--- src/rtl/mult_div_pkg.sv ---
// Shared constants and FSM encoding for the multicycle signed multiply/divide unit.
package mult_div_pkg;

  localparam int ITER  = 32;
  localparam int CNT_W = $clog2(ITER);
  localparam logic [31:0] MIN_INT = 32'h8000_0000;

  typedef enum logic [2:0] {
    ST_IDLE   = 3'd0,
    ST_MULT   = 3'd1,
    ST_DIV    = 3'd2,
    ST_FINISH = 3'd3,
    ST_DZERO  = 3'd4
  } state_t;

endpackage

--- src/rtl/mult_div_div_step.sv ---
// One restoring-division iteration on unsigned magnitudes: shift {rem, quo} left,
// trial-subtract the divisor, keep the difference when it does not go negative.
module mult_div_div_step #(
  parameter int WIDTH = 32
) (
  input  logic [WIDTH-1:0] rem,
  input  logic [WIDTH-1:0] quo,
  input  logic [WIDTH-1:0] dvs,
  output logic [WIDTH-1:0] rem_nxt,
  output logic [WIDTH-1:0] quo_nxt
);

  logic [WIDTH:0]   shifted;
  logic [WIDTH+1:0] trial;

  assign shifted = {rem, quo[WIDTH-1]};
  assign trial   = {1'b0, shifted} - {2'b00, dvs};

  always_comb begin
    rem_nxt = shifted[WIDTH-1:0];
    quo_nxt = {quo[WIDTH-2:0], 1'b0};
    if (!trial[WIDTH+1]) begin
      rem_nxt = trial[WIDTH-1:0];
      quo_nxt = {quo[WIDTH-2:0], 1'b1};
    end
  end

endmodule

--- src/rtl/mult_div.sv ---
// Multicycle signed MULT (radix-2 Booth) / DIV (restoring on magnitudes) with HI/LO result registers.
// Handshake: a start pulse is taken only in IDLE; busy is high until the state returns to IDLE.
module mult_div
  import mult_div_pkg::*;
#(
  parameter int WIDTH = 32
) (
  input  logic             clk,
  input  logic             reset,
  input  logic             start_mult,
  input  logic             start_div,
  input  logic [WIDTH-1:0] a_in,
  input  logic [WIDTH-1:0] b_in,
  output logic             busy,
  output logic             done,
  output logic             div_zero,
  output logic [WIDTH-1:0] hi_out,
  output logic [WIDTH-1:0] lo_out,
  output state_t           dbg_state
);

  state_t           state, state_nxt;
  logic [CNT_W-1:0] cnt;
  logic [WIDTH-1:0] acc_hi, acc_lo, opb;
  logic             q_m1, is_div, neg_q, neg_r;
  logic [WIDTH:0]   booth_sum;
  logic [WIDTH-1:0] abs_a, abs_b, rem_nxt, quo_nxt;
  logic             last_iter;

  // Magnitudes are unsigned, so |MIN_INT| is carried exactly as 0x80000000.
  assign abs_a     = a_in[WIDTH-1] ? -a_in : a_in;
  assign abs_b     = b_in[WIDTH-1] ? -b_in : b_in;
  assign last_iter = (cnt == CNT_W'(ITER - 1));
  assign busy      = (state != ST_IDLE);
  assign dbg_state = state;

  always_ff @(posedge clk or negedge reset) begin
    if (!reset) state <= ST_IDLE;
    else        state <= state_nxt;
  end

  always_comb begin
    state_nxt = state;
    case (state)
      ST_IDLE: begin
        if (start_mult)     state_nxt = ST_MULT;
        else if (start_div) state_nxt = (b_in == '0) ? ST_DZERO : ST_DIV;
      end
      ST_MULT, ST_DIV: if (last_iter) state_nxt = ST_FINISH;
      ST_FINISH, ST_DZERO: state_nxt = ST_IDLE;
      default: state_nxt = ST_IDLE;
    endcase
  end

  // Sign-extended by one bit so subtracting MIN_INT cannot wrap before the shift.
  always_comb begin
    booth_sum = {acc_hi[WIDTH-1], acc_hi};
    case ({acc_lo[0], q_m1})
      2'b01:   booth_sum = {acc_hi[WIDTH-1], acc_hi} + {opb[WIDTH-1], opb};
      2'b10:   booth_sum = {acc_hi[WIDTH-1], acc_hi} - {opb[WIDTH-1], opb};
      default: booth_sum = {acc_hi[WIDTH-1], acc_hi};
    endcase
  end

  mult_div_div_step #(.WIDTH(WIDTH)) u_div_step (
    .rem     (acc_hi),
    .quo     (acc_lo),
    .dvs     (opb),
    .rem_nxt (rem_nxt),
    .quo_nxt (quo_nxt)
  );

  always_ff @(posedge clk or negedge reset) begin
    if (!reset) begin
      cnt      <= '0;
      acc_hi   <= '0;
      acc_lo   <= '0;
      opb      <= '0;
      q_m1     <= 1'b0;
      is_div   <= 1'b0;
      neg_q    <= 1'b0;
      neg_r    <= 1'b0;
      done     <= 1'b0;
      div_zero <= 1'b0;
      hi_out   <= '0;
      lo_out   <= '0;
    end else begin
      done     <= 1'b0;
      div_zero <= 1'b0;
      case (state)
        ST_IDLE: begin
          cnt <= '0;
          if (start_mult) begin
            acc_hi <= '0;
            acc_lo <= b_in;
            opb    <= a_in;
            q_m1   <= 1'b0;
            is_div <= 1'b0;
          end else if (start_div && (b_in != '0)) begin
            acc_hi <= '0;
            acc_lo <= abs_a;
            opb    <= abs_b;
            is_div <= 1'b1;
            neg_q  <= a_in[WIDTH-1] ^ b_in[WIDTH-1];
            neg_r  <= a_in[WIDTH-1];
          end
        end
        ST_MULT: begin
          acc_hi <= booth_sum[WIDTH:1];
          acc_lo <= {booth_sum[0], acc_lo[WIDTH-1:1]};
          q_m1   <= acc_lo[0];
          cnt    <= cnt + CNT_W'(1);
        end
        ST_DIV: begin
          acc_hi <= rem_nxt;
          acc_lo <= quo_nxt;
          cnt    <= cnt + CNT_W'(1);
        end
        ST_FINISH: begin
          done <= 1'b1;
          if (is_div) begin
            hi_out <= neg_r ? -acc_hi : acc_hi;
            lo_out <= neg_q ? -acc_lo : acc_lo;
          end else begin
            hi_out <= acc_hi;
            lo_out <= acc_lo;
          end
        end
        ST_DZERO: div_zero <= 1'b1;
        default: ;
      endcase
    end
  end

endmodule

--- config.mk ---
export PLATFORM = ihp-sg13g2
export DESIGN_NAME = mult_div
export DESIGN_NICKNAME = d
export VERILOG_FILES = /design/src/rtl/mult_div_pkg.sv /design/src/rtl/mult_div_div_step.sv /design/src/rtl/mult_div.sv
export SDC_FILE = /design/constraint.sdc
export NUM_CORES = 1
export LEC_CHECK = 0
export ABC_CLOCK_PERIOD_IN_PS = 5000
export BUFFER_PORTS_ARGS = -buffer_cell sg13g2_buf_2
export CORE_MARGIN = 25
export CORE_UTILIZATION = 58
export DETAILED_ROUTE_END_ITERATION = 8
export PLACE_DENSITY_LB_ADDON = 0.2
export SLEW_MARGIN = 20
export SYNTH_ARGS = -nofsm -noshare
export SYNTH_HDL_FRONTEND = slang
export SYNTH_SLANG_ARGS = --single-unit
--- constraint.sdc ---
create_clock -name clk -period 5 [get_ports clk]
set_input_delay 0 -clock clk [delete_from_list [all_inputs] [get_ports clk]]
set_output_delay 0 -clock clk [all_outputs]
set_load 0.02 [all_outputs]
### Word-level counts from Yosys, hierarchy flattened

Cells that the tools add are included.

* mux-type cells: 29
* reductions and logical operators: 16
* bitwise logic cells: 2
* $add $sub $neg: 8
* equality and inequality tests: 12

Operators with widths (number)
* 32-bit 2-to-1 mux: 13
* 32-bit case mux with 3 select lines: 2
* 32-bit negation: 4
* 33-bit case mux with 2 select lines: 1
* 33-bit by 32-bit subtractor with 34-bit output: 1
* 32-bit by 32-bit adder with 33-bit output: 1
* 32-bit by 32-bit subtractor with 33-bit output: 1
* 32-bit zero test: 1
* 32-bit nonzero test: 1
* 3-bit 2-to-1 mux: 4
* 5-bit case mux with 2 select lines: 1
* 3-bit != test (second input constant): 3
* 2-bit AND reduction: 4
* 3-bit by 2-bit == test with 1-bit output (second input constant): 2
* 1-bit 2-to-1 mux: 6
* 3-bit case mux with 2 select lines: 1
* 3-bit AND reduction: 2
* 2-bit nonzero test: 3
* 3-bit nonzero test: 2
* 5-bit by 1-bit adder with 5-bit output (second input constant): 1
* 5-bit == test (second input constant): 1
* 3-bit by 1-bit == test with 1-bit output (second input constant): 1
* 3-bit == test (second input constant): 1
* 3-bit zero test: 1
* 9 further kinds: 9

* input port bits: 68
* register bits after elaboration: 174
* logic and storage cells: 81

### Longest topological paths before layout

Gate-level depths: netlist (run 1).

* depth in word-level cells: 5
* gate-level depth with buffers: 23

### Modules after synthesis

Synthesis (run 1) repeated with hierarchy kept, for this count alone.

* cell total of the unflattened synthesis: 2219
* area, all modules: 28710.3 µm²

By module, submodules not included
* mult_div: seq. area each 8524.1 µm², area an instance 25056.3 µm², times used 1, cells an instance 1851
* mult_div_div_step: seq. area each 0.0 µm², area an instance 3654.1 µm², times used 1, cells an instance 368

### Worst setup path before layout (run 1)

Ideal clock, no wire load.

* path kind: register -> register
* start: reg opb[1]
* end: reg acc_hi[29]
* arrival: 2.478 ns
* cell stages (with the launch flop): 24
* library setup time: 0.125 ns
* slack: 2.397 ns
* cells stage by stage: dfrbpq_1 > buf_2 > buf_4 > or4_1 > buf_2 > nor4_1 > or3_1 > buf_2 > nand2_1 > xnor2_1 > and3_1 > buf_1 > a221oi_1 > buf_2 > nor2_1 > o21ai_1 > buf_4 > a221oi_1 > o21ai_1 > buf_4 > and3_1 > nor3_2 > mux2_1 > nand3_1

* longest elaborated chain between the ends: 3
* elaborated cells between the ends (all ways): 6

Ends and longest elaborated chain
* start: declaration: RTL line mult_div.sv:24 `logic [WIDTH-1:0] acc_hi, acc_lo, opb;`
* start signal: assignment: RTL line mult_div.sv:96 `opb <= a_in;`
* start signal: assignment: RTL line mult_div.sv:102 `opb <= abs_b;`
* 32-bit by 32-bit subtractor with 33-bit output (tied with other cells): RTL line mult_div.sv:60 `2'b10: booth_sum = {acc_hi[WIDTH-1], acc_hi} - {opb[WIDTH-1], opb};`
* 33-bit case mux with 2 select lines / 32-bit 2-to-1 mux (equally long branches): RTL line mult_div.sv:58, mult_div_div_step.sv:22
* 32-bit case mux with 3 select lines (*): RTL line mult_div.sv:90 `case (state)`
* end signal: assignment: RTL line mult_div.sv:109 `acc_hi <= booth_sum[WIDTH:1];`
* end signal: assignment: RTL line mult_div.sv:115 `acc_hi <= rem_nxt;`
* end: declaration: RTL line mult_div.sv:24

Mark *: on every way between the ends. The rest lies on a longest branch, timed or not.
A chain may end at the register's enable or synchronous reset.

### Worst setup path after layout (run 1)

* start: reg opb[12]
* end: reg acc_hi[30]

The elaborated chain is that of the path after synthesis.

==> results of run 1 <==
## area by class of cell
class	count	area (um2)	share of cell area, %
clock inverters	14	76.2	0.239
repair buffers	411	3800	11.9
inverters	98	539	1.69
clock buffers	49	1500	4.72
flip-flops and latches	174	8520	26.7
multi-input cells	1704	17400	54.7
## kinds of logic after synthesis
kind of cell,count (synthesis)
simple gates,766
compound gates,640
buf+inv,400
xor+xnor,271
flops,174
mux,27
## Yosys cell counts (all sizes together)
master and count:
dfrbpq 174, xor2 61, and2 23, buf 302, o21ai 292, nor3 78
nand2 247, nand3 30, nand4 21, nor2b 26, and3 12, a21o 40
nand2b 45, or4 16, nor2 183, nor4 36, a21oi 170, a22oi 97
or2 23, mux2 27, and4 4, or3 14, a221oi 41, nand3b 8
xnor2 210, inv 98
## worst min-delay path by stage
stage / startpoint / to / slack (ps) / cells after the start
CTS: b_in[19] / opb[19] / 5 / 5
global placement: start_div / dbg_state[2] / 170 / 2
finish: b_in[19] / opb[19] / 30 / 5
global route: b_in[25] / acc_lo[25] / 10 / 5
detailed placement: start_div / dbg_state[2] / 180 / 2
floorplan: start_div / dbg_state[2] / 90 / 1
## stage by stage
| step | total power [mW] | cell area, um2 | hold slack (ps) |
|---|---|---|---|
| final | 10.9 | 31900 | 33.6 |
| after global routing | 11.6 | 31900 | 11.1 |
| after CTS | 10.8 | 31900 | 5.10 |
| after detailed placement | 9.24 | 29300 | 179 |
| after global placement | 9.09 | 29300 | 171 |
| after floorplan | 8.04 | 29200 | 90.5 |
## sequential cells by signal (all words and copies together) (netlist names)
name,cells
acc_hi,32
acc_lo,32
hi_out,32
lo_out,32
opb,32
cnt,5
dbg_state,3
div_zero,1
done,1
is_div,1
neg_q,1
neg_r,1
q_m1,1
## critical path, delay by kind of cell (launching register included)
family | cells | cell delay [ps]
buffers and inverters | 1 | 170
and+or+nand+nor | 6 | 1480
DFF | 1 | 180
AOI/OAI and AO/OA | 9 | 1770
## routing by layer
metal	global-route usage [%]	vias to the layer above
Metal3	18.3	796
Metal5	0	-
Metal1	-	8139
Metal4	1.19	20
Metal2	30.5	7772
## power by group through the flow
stage               Clock, mW  Sequential [mW]  Combinational, mW
floorplan                   0             3.06               4.98
global placement            0             3.26               5.84
detailed placement          0             3.27               5.96
CTS                      1.46             3.26               6.03
global route             1.53             3.33               6.74
finish                   1.46             3.27               6.13
==> metrics.txt, run 1 <==
Num Clock Sinks=174; WL Metal4=5.79 mm; Resize count post-CTS=0; flops & latches, synth=174; most frequent CP cell=a221oi_1; Clk pin slew, worst setup/hold paths=30 ps; worst min path class=primary input to flop; initial antenna violation count=0; syn_area_per_cell=12.8 um2; internal power=6.17 mW; DR vias=16700; Mapped Area=29200 um2; Critical Path Sink=acc_hi[30]; failing checks=max-fanout violations; Metal2 WL=35.2 mm; share of cells above drive strength 1=8.49%; Seq pwr share=30.1%; synth top area cells=dfrbpq_1, xnor2_1, o21ai_1; n_taps=0; DP Worst Slack=1410 ps; RSZ-0062 raised after global routing=false; Fillers=2547; row cnt=58; Psw=4.68 mW; clock root buffer=buf_8; diode count=0; H-tree Lvls=5; sum of negative setup slack=0 ps; largest area contributor in the netlist=dfrbpq_1; Seq/Total Area, Yosys=29.2%; Least-Margin Pin Slew=744 ps; most frequent cells in the layout=o21ai_1, nand2_1, buf_1; Post-Place Cells=2324; Initial Util=59.6%; Worst slew margin=70.3%; critical path class=flop to flop; gr usage total=12.2%; Residual DRC=0; fin. max-slew vios=0; worst-case clock buffer depth=3; Iter 0 DRT Violations=1446; P_leak=1260 nW; Reg2Reg Depth=16; max-cap violation count=0; I/O pins=138; crit path from=opb[12]; CTS tree=done; combinational family with the most area after synthesis=simple AND/OR/NAND/NOR gates; startpoint types=flop; vias in the first global route=16000; Core Util, Final=65.0%; WL final=71.5 mm; flop-to-flop setup slack=1240 ps; die area=75300 um2; highest routed layer=Metal5; most common cell after layout, fill and taps aside=o21ai_1; Area Growth Syn to Fin=9.14%; clock buffer count from CTS=49; Highest Clock Rate=0.266 GHz; Vias per Instance=6.83; Wirelength per Cell=29.2 um; critical path peak fanout=8; Final Cycle Share=75.2%; mux contribution to synthesized area=1.68%; synth unique cells=36; Syn Nets=2346; Critical-path top delay cell=nor4_1; Core ar.=49000 um2; worst skew pair latency=380 ps; routed wire length on Metal3=30.4 mm; Ys Warns=1; Synth Instances=2278; # hold bufs at CTS=63; RePlAce Congestion=0.553; status=finished, violations left; post-synthesis compound-gate area fraction=21.8%; Worst Setup End Kind=flop; final cell count without fillers=2450; IO buf count=137; Final Skew=21.5 ps; gr ovfl total=0; endpoints failing setup=0; Die W=274 um; top-area cell type share of the netlist area=29.2%; drt pass-1 iters=5; number of max-fanout violations in the final report=1; Final nets=2506; worst r2r src=opb[12]; die height=274 um; XOR/XNOR Fraction of Synth Area=13.5%; Pwr Density=340 nW/um2; WP data arrival=4000 ps; Comb power frac=56.5%; largest net degree at the start of global routing=17; setup ws final=1240 ps; final hold violation count=0; worst path cell trace=buf_1 -> or2_1 -> nor4_1 -> nand2_1 -> o21ai_1 -> nand4_1 -> a221oi_1 -> a21oi_2 -> or4_1 -> o21ai_1 -> a221oi_1 -> o21ai_1 -> nand3_1 -> a221oi_1 -> a221oi_1 -> a22oi_1; r2r endpoint=acc_hi[30]; first-pass GRT wire length=111 mm; crit path time final=3760 ps; DP HPWL=57.2 mm; DRT antenna net count=0; total setup buffers inserted after CTS=0; Sw Share=43.1%; clock share of power=13.4%; post-synthesis simple-gate area fraction=22.7%; CP required=5240 ps; maximum VDD drop=6.84 mV; Worst path max stage delay=580 ps
Note: power is estimated with default switching activity, not from simulation.
==> inputs of run 2 (changes only) <==
--- a/config.mk
+++ b/config.mk
@@ -5,10 +5,11 @@
 export SDC_FILE = /design/constraint.sdc
 export NUM_CORES = 1
 export LEC_CHECK = 0
-export ABC_CLOCK_PERIOD_IN_PS = 5000
+export ABC_AREA = 1
+export ABC_CLOCK_PERIOD_IN_PS = 3100
 export BUFFER_PORTS_ARGS = -buffer_cell sg13g2_buf_2
 export CORE_MARGIN = 25
-export CORE_UTILIZATION = 58
+export CORE_UTILIZATION = 56
 export DETAILED_ROUTE_END_ITERATION = 8
 export PLACE_DENSITY_LB_ADDON = 0.2
 export SLEW_MARGIN = 20
==> constraint.sdc (replaced) <==
create_clock -name clk -period 3.1 [get_ports clk]
set_input_delay 0 -clock clk [delete_from_list [all_inputs] [get_ports clk]]
set_output_delay 0 -clock clk [all_outputs]
set_load 0.02 [all_outputs]
==> metrics.txt, run 2 <==
Ys Warns=1; failing checks=max-fanout violations, negative setup slack; worst r2r src=opb[0]; H-tree Lvls=5; WP data arrival=3990 ps; vias in the first global route=16100; critical path peak fanout=8; Core ar.=48400 um2; Area Growth Syn to Fin=30.0%; share of cells above drive strength 1=19.5%; total power=20.2 mW; worst min path class=primary input to flop; synth top area cells=dfrbpq_1, xnor2_1, a21oi_1; flops & latches, synth=174; hold_ws=13.1 ps; r2r endpoint=acc_hi[6]; most frequent cell after synthesis=nor2_1; critical path class=flop to flop; Mapped Area=27500 um2; Seq/Total Area, Yosys=31.0%; worst-case clock buffer depth=3; Synth Flop Type=dfrbpq_1; Least-Margin Pin Slew=544 ps; Vias per Instance=6.19; RSZ-0062 raised after global routing=true; max-cap violation count=0; flop-to-flop setup slack=-640 ps; Fillers=2095; synth cell count leaders=nor2_1, a21oi_1, nand2_1; cell depth of the worst hold path=5; routed wire length on Metal3=31.1 mm; DP Worst Slack=-392 ps; row cnt=58; Synth Instances=2066; most frequent CP cell=nand2_2; DRT antenna net count=0; clock buffer count from CTS=49; status=finished, violations left; IO buf count=137; Pwr Density=564 nW/um2; Worst slew margin=78.3%; setup ws final=-641 ps; gr ovfl total=0; CP required=3350 ps; Iter 0 DRT Violations=1664; WL Metal4=8.92 mm; most common cell after layout, fill and taps aside=buf_1; Die W=272 um; initial antenna violation count=0; maximum VDD drop=32.0 mV; Final nets=2973; worst skew pair latency=380 ps; top-area cell type share of the netlist area=31.0%; Final Cycle Share=121%; gr usage total=12.3%; Highest Clock Rate=0.267 GHz; Worst path max stage delay=210 ps; Clk pin slew, worst setup/hold paths=40 ps; Final Skew=12.9 ps; drt pass-1 iters=5; I/O pins=138; hold_sp=a_in[14]; Metal2 WL=36.7 mm; Syn Nets=2134; Hold EP=opb[14]; synth unique cells=37; largest net degree at the start of global routing=17; first-pass GRT wire length=108 mm; die area=73800 um2; die height=272 um; endpoints failing setup=110; clock root buffer=buf_8; Critical-path top delay cell=dfrbpq_2; Residual DRC=0; sum of negative setup slack=-32240 ps; DR vias=18100; DP HPWL=50.9 mm; Initial Util=56.8%; fin. max-slew vios=0; CTS tree=done; crit path time final=3740 ps; number of max-fanout violations in the final report=1; Num Clock Sinks=174; most frequent cells in the layout=buf_1, nor2_1, nand2_1; startpoint types=flop; Worst Setup End Kind=flop; P_leak=1110 nW; RePlAce Congestion=0.579; syn_area_per_cell=13.3 um2; Core Util, Final=73.9%; final hold violation count=0; diode count=0; largest area contributor in the netlist=dfrbpq_1; WL final=76.9 mm; n_taps=0; Reg2Reg Depth=42; Wirelength per Cell=26.4 um
-- run 2: cell types whose count changed after synthesis, moves of 33 or more --
cell	delta
buf_1	-161
nor3_1	-66
nand2_2	+33
nand3_1	+76
o21ai_1	-149
a221oi_1	-33
xor2_1	-41
buf_2	-44
xnor2_1	-42
inv_2	+51
a21oi_1	+93
inv_1	+56
nor2_1	+82
buf_8	+85
-- run 2: layout make-up --
class                      count  area [um2]  share of cell area [%]
multi-input combinational   1509       15000                    41.9
sequential                   174        8540                    23.9
clock buffer                  49        1500                    4.21
clock inverter                14        76.2                   0.213
timing repair buffer         959        9260                    25.9
inverter                     212        1410                    3.94
-- run 2: cell families (layout without fill, tap and decap cells) --
logic type	Yosys count	in the layout	synth area share, %
and+or+nand+nor	795	795	23.9
AOI/OAI and AO/OA	526	526	18.7
buffers and inverters	383	1234	16.5
xor gates and xnor gates	188	188	9.92
DFF	174	174	31.0
-- run 2: worst max-delay path by stage --
stage,end,cells after the start,start,slack (ps)
6_report,acc_hi[6],42,opb[0],-640
5_1_grt,acc_hi[2],42,opb[1],-930
4_1_cts,acc_hi[12],40,opb[1],-240
3_5_place_dp,acc_hi[12],39,opb[3],-390
3_3_place_gp,acc_hi[12],40,opb[1],-320
2_1_floorplan,acc_hi[29],37,opb[3],0.7
-- run 2: worst max-delay path: cells and delay by family, from the launching register on --
kind | cells | cell delay, ps
AND/OR/NAND/NOR | 34 | 2760
buffers and inverters | 5 | 390
AO/OA/AOI/OAI | 3 | 250
flip-flops | 1 | 210
-- run 2: routing by layer --
layer,track usage [%],up-vias,part of all wire (%)
Metal2,31.0,8218,48
Metal4,0.893,30,12
Metal1,-,8518,-
Metal3,18.8,1294,40
Metal5,0,-,0.28
-- run 2: what timing repair did --
item,CTS,global route
pin swaps,39,87
hold endpoints to repair,37,0
resized for setup,52,243
hold buffers,42,0
setup buffers,278,160
setup endpoints to repair,40,117
-- run 2: stage by stage --
| step | std cells | cell area [um2] |
|---|---|---|
| 2_1_floorplan | 2066 | 27500 |
| 3_3_place_gp | 2442 | 28700 |
| 3_5_place_dp | 2442 | 28700 |
| 4_1_cts | 2813 | 33200 |
| 5_1_grt | 2917 | 35800 |
| 6_report | 2917 | 35800 |
-- run 2: where the power goes --
| part | internal (mW) | switching [mW] | total, mW |
|---|---|---|---|
| sequential | 4.60 | 0.723 | 5.32 |
| combinational | 5.85 | 6.64 | 12.5 |
| clock | 1.55 | 0.826 | 2.37 |
==> inputs of run 3 (changes only) <==
--- a/config.mk
+++ b/config.mk
@@ -12,6 +12,7 @@
 export CORE_UTILIZATION = 56
 export DETAILED_ROUTE_END_ITERATION = 8
 export PLACE_DENSITY_LB_ADDON = 0.2
+export RECOVER_POWER = 50
 export SLEW_MARGIN = 20
 export SYNTH_ARGS = -nofsm -noshare
 export SYNTH_HDL_FRONTEND = slang
==> metrics.txt, run 3 (synthesis results as in run 2) <==
status=finished, violations left; failing checks=max-fanout violations, negative setup slack; WP data arrival=3990 ps; Fillers=2126; Final nets=2973; WL Metal4=8.94 mm; gr ovfl total=0; highest routed layer=Metal5; Worst Setup End Kind=flop; Clk pin slew, worst setup/hold paths=40 ps; setup ws final=-638 ps; Residual DRC=0; most frequent cells in the layout=buf_1, nor2_1, nand2_1; DP HPWL=50.9 mm; I/O pins=138; maximum VDD drop=32.2 mV; critical path class=flop to flop; final hold violation count=0; Seq pwr share=26.5%; share of cells above drive strength 1=17.1%; Num Clock Sinks=174; Worst slew margin=79.2%; sum of negative setup slack=-32560 ps; P_leak=1110 nW; drt pass-1 iters=5; Final Cycle Share=121%; initial antenna violation count=0; RSZ-0062 raised after global routing=true; number of max-fanout violations in the final report=1; worst min path class=primary input to flop; WL final=76.9 mm; CP required=3360 ps; routed wire length on Metal3=31.2 mm; endpoints failing setup=109; final instance area=35600 um2; Sw Share=40.7%; Vias per Instance=6.17; DRT antenna net count=0; gr usage total=12.3%; vias in the first global route=16100; worst-case clock buffer depth=3; Iter 0 DRT Violations=1694; Cell Area, Placed=28700 um2; Post-Place Cells=2442; hold_ws=16.8 ps; first-pass GRT wire length=108 mm; largest net degree at the start of global routing=17; fin. max-slew vios=0; clock buffer count from CTS=49; startpoint types=flop; die height=272 um; Worst path max stage delay=210 ps; n_taps=0; clock share of power=11.8%; Critical-path top delay cell=dfrbpq_2; DR vias=18000; CTS tree=done; Pwr Density=564 nW/um2; Psw=8.18 mW; max-cap violation count=0; Final Skew=13.6 ps; Core ar.=48400 um2; IO buf count=137; die area=73800 um2; Area Growth Syn to Fin=29.6%; Initial Util=56.8%; worst skew pair latency=380 ps; crit path time final=3740 ps; most frequent CP cell=nand2_2; most common cell after layout, fill and taps aside=buf_1; H-tree Lvls=5; Die W=272 um; Comb power frac=61.7%; RePlAce Congestion=0.579; critical path peak fanout=8; final cell count without fillers=2917; diode count=0; clock root buffer=buf_8; row cnt=58; Metal2 WL=36.6 mm; Wirelength per Cell=26.3 um; Least-Margin Pin Slew=521 ps; internal power=11.9 mW; Highest Clock Rate=0.268 GHz
run 3: cell count changes in the layout (fill, tap and decap cells not counted):
cell   before  now
buf_2     160   90
buf_1     699  769
run 3: power by group through the flow:
stage	combinational, mW	clock, mW	sequential [mW]
final	12.4	2.37	5.32
after global routing	13.5	2.49	5.41
after CTS	10.4	2.36	5.29
after detailed placement	8.95	0	5.29
after global placement	8.75	0	5.27
after floorplan	7.29	0	5.16
run 3: through the flow:
step | power [mW] | worst slack [ps] | utilization, %
after floorplan | 12.4 | 0.694 | -
after global placement | 14.0 | -324 | 59.2
after global routing | 21.4 | -933 | 73.6
final | 20.1 | -638 | 73.6
after detailed placement | 14.2 | -392 | 59.2
after CTS | 18.0 | -236 | 68.5
run 3: what timing repair did:
action	4_1_cts	5_1_grt
endpoints found under the hold margin	37	0
setup buffers	278	160
gates cloned	0	0
endpoints found under the setup margin	40	117
hold buffers	42	0
pin swaps	39	87
resized for setup	52	243
run 3: final timing paths:
check                            from          to  slack [ps]  cells after the start
hold reg to reg            hi_out[12]  hi_out[12]         300                      2
setup reg to reg               opb[0]   acc_hi[6]        -640                     42
max in group asynchronous       reset      opb[8]        1770                      6
min in group asynchronous       reset  acc_lo[16]         450                      3
setup / recovery               opb[0]   acc_hi[6]        -640                     42
hold / removal               a_in[14]     opb[14]          20                      5
run 3: routing by layer:
metal	vias up	track usage, %
Metal1	8525	-
Metal2	8192	31.0
Metal3	1259	18.8
Metal4	17	0.893
Metal5	-	0
run 3: worst max-delay path, delay by kind of cell (launching register included):
kind            cells  cell delay (ps)
buf+inv             5              390
flops               1              210
compound gates      3              250
simple gates       34             2750
run 3: final cells by class:
cell class / instances / area, um2 / share of cell area [%]
Clock inverter: 14 / 76.2 / 0.214
Sequential cell: 174 / 8540 / 24.0
Multi-Input combinational cell: 1509 / 15000 / 42.0
Inverter: 212 / 1410 / 3.95
Timing Repair Buffer: 959 / 9140 / 25.6
Clock buffer: 49 / 1500 / 4.22
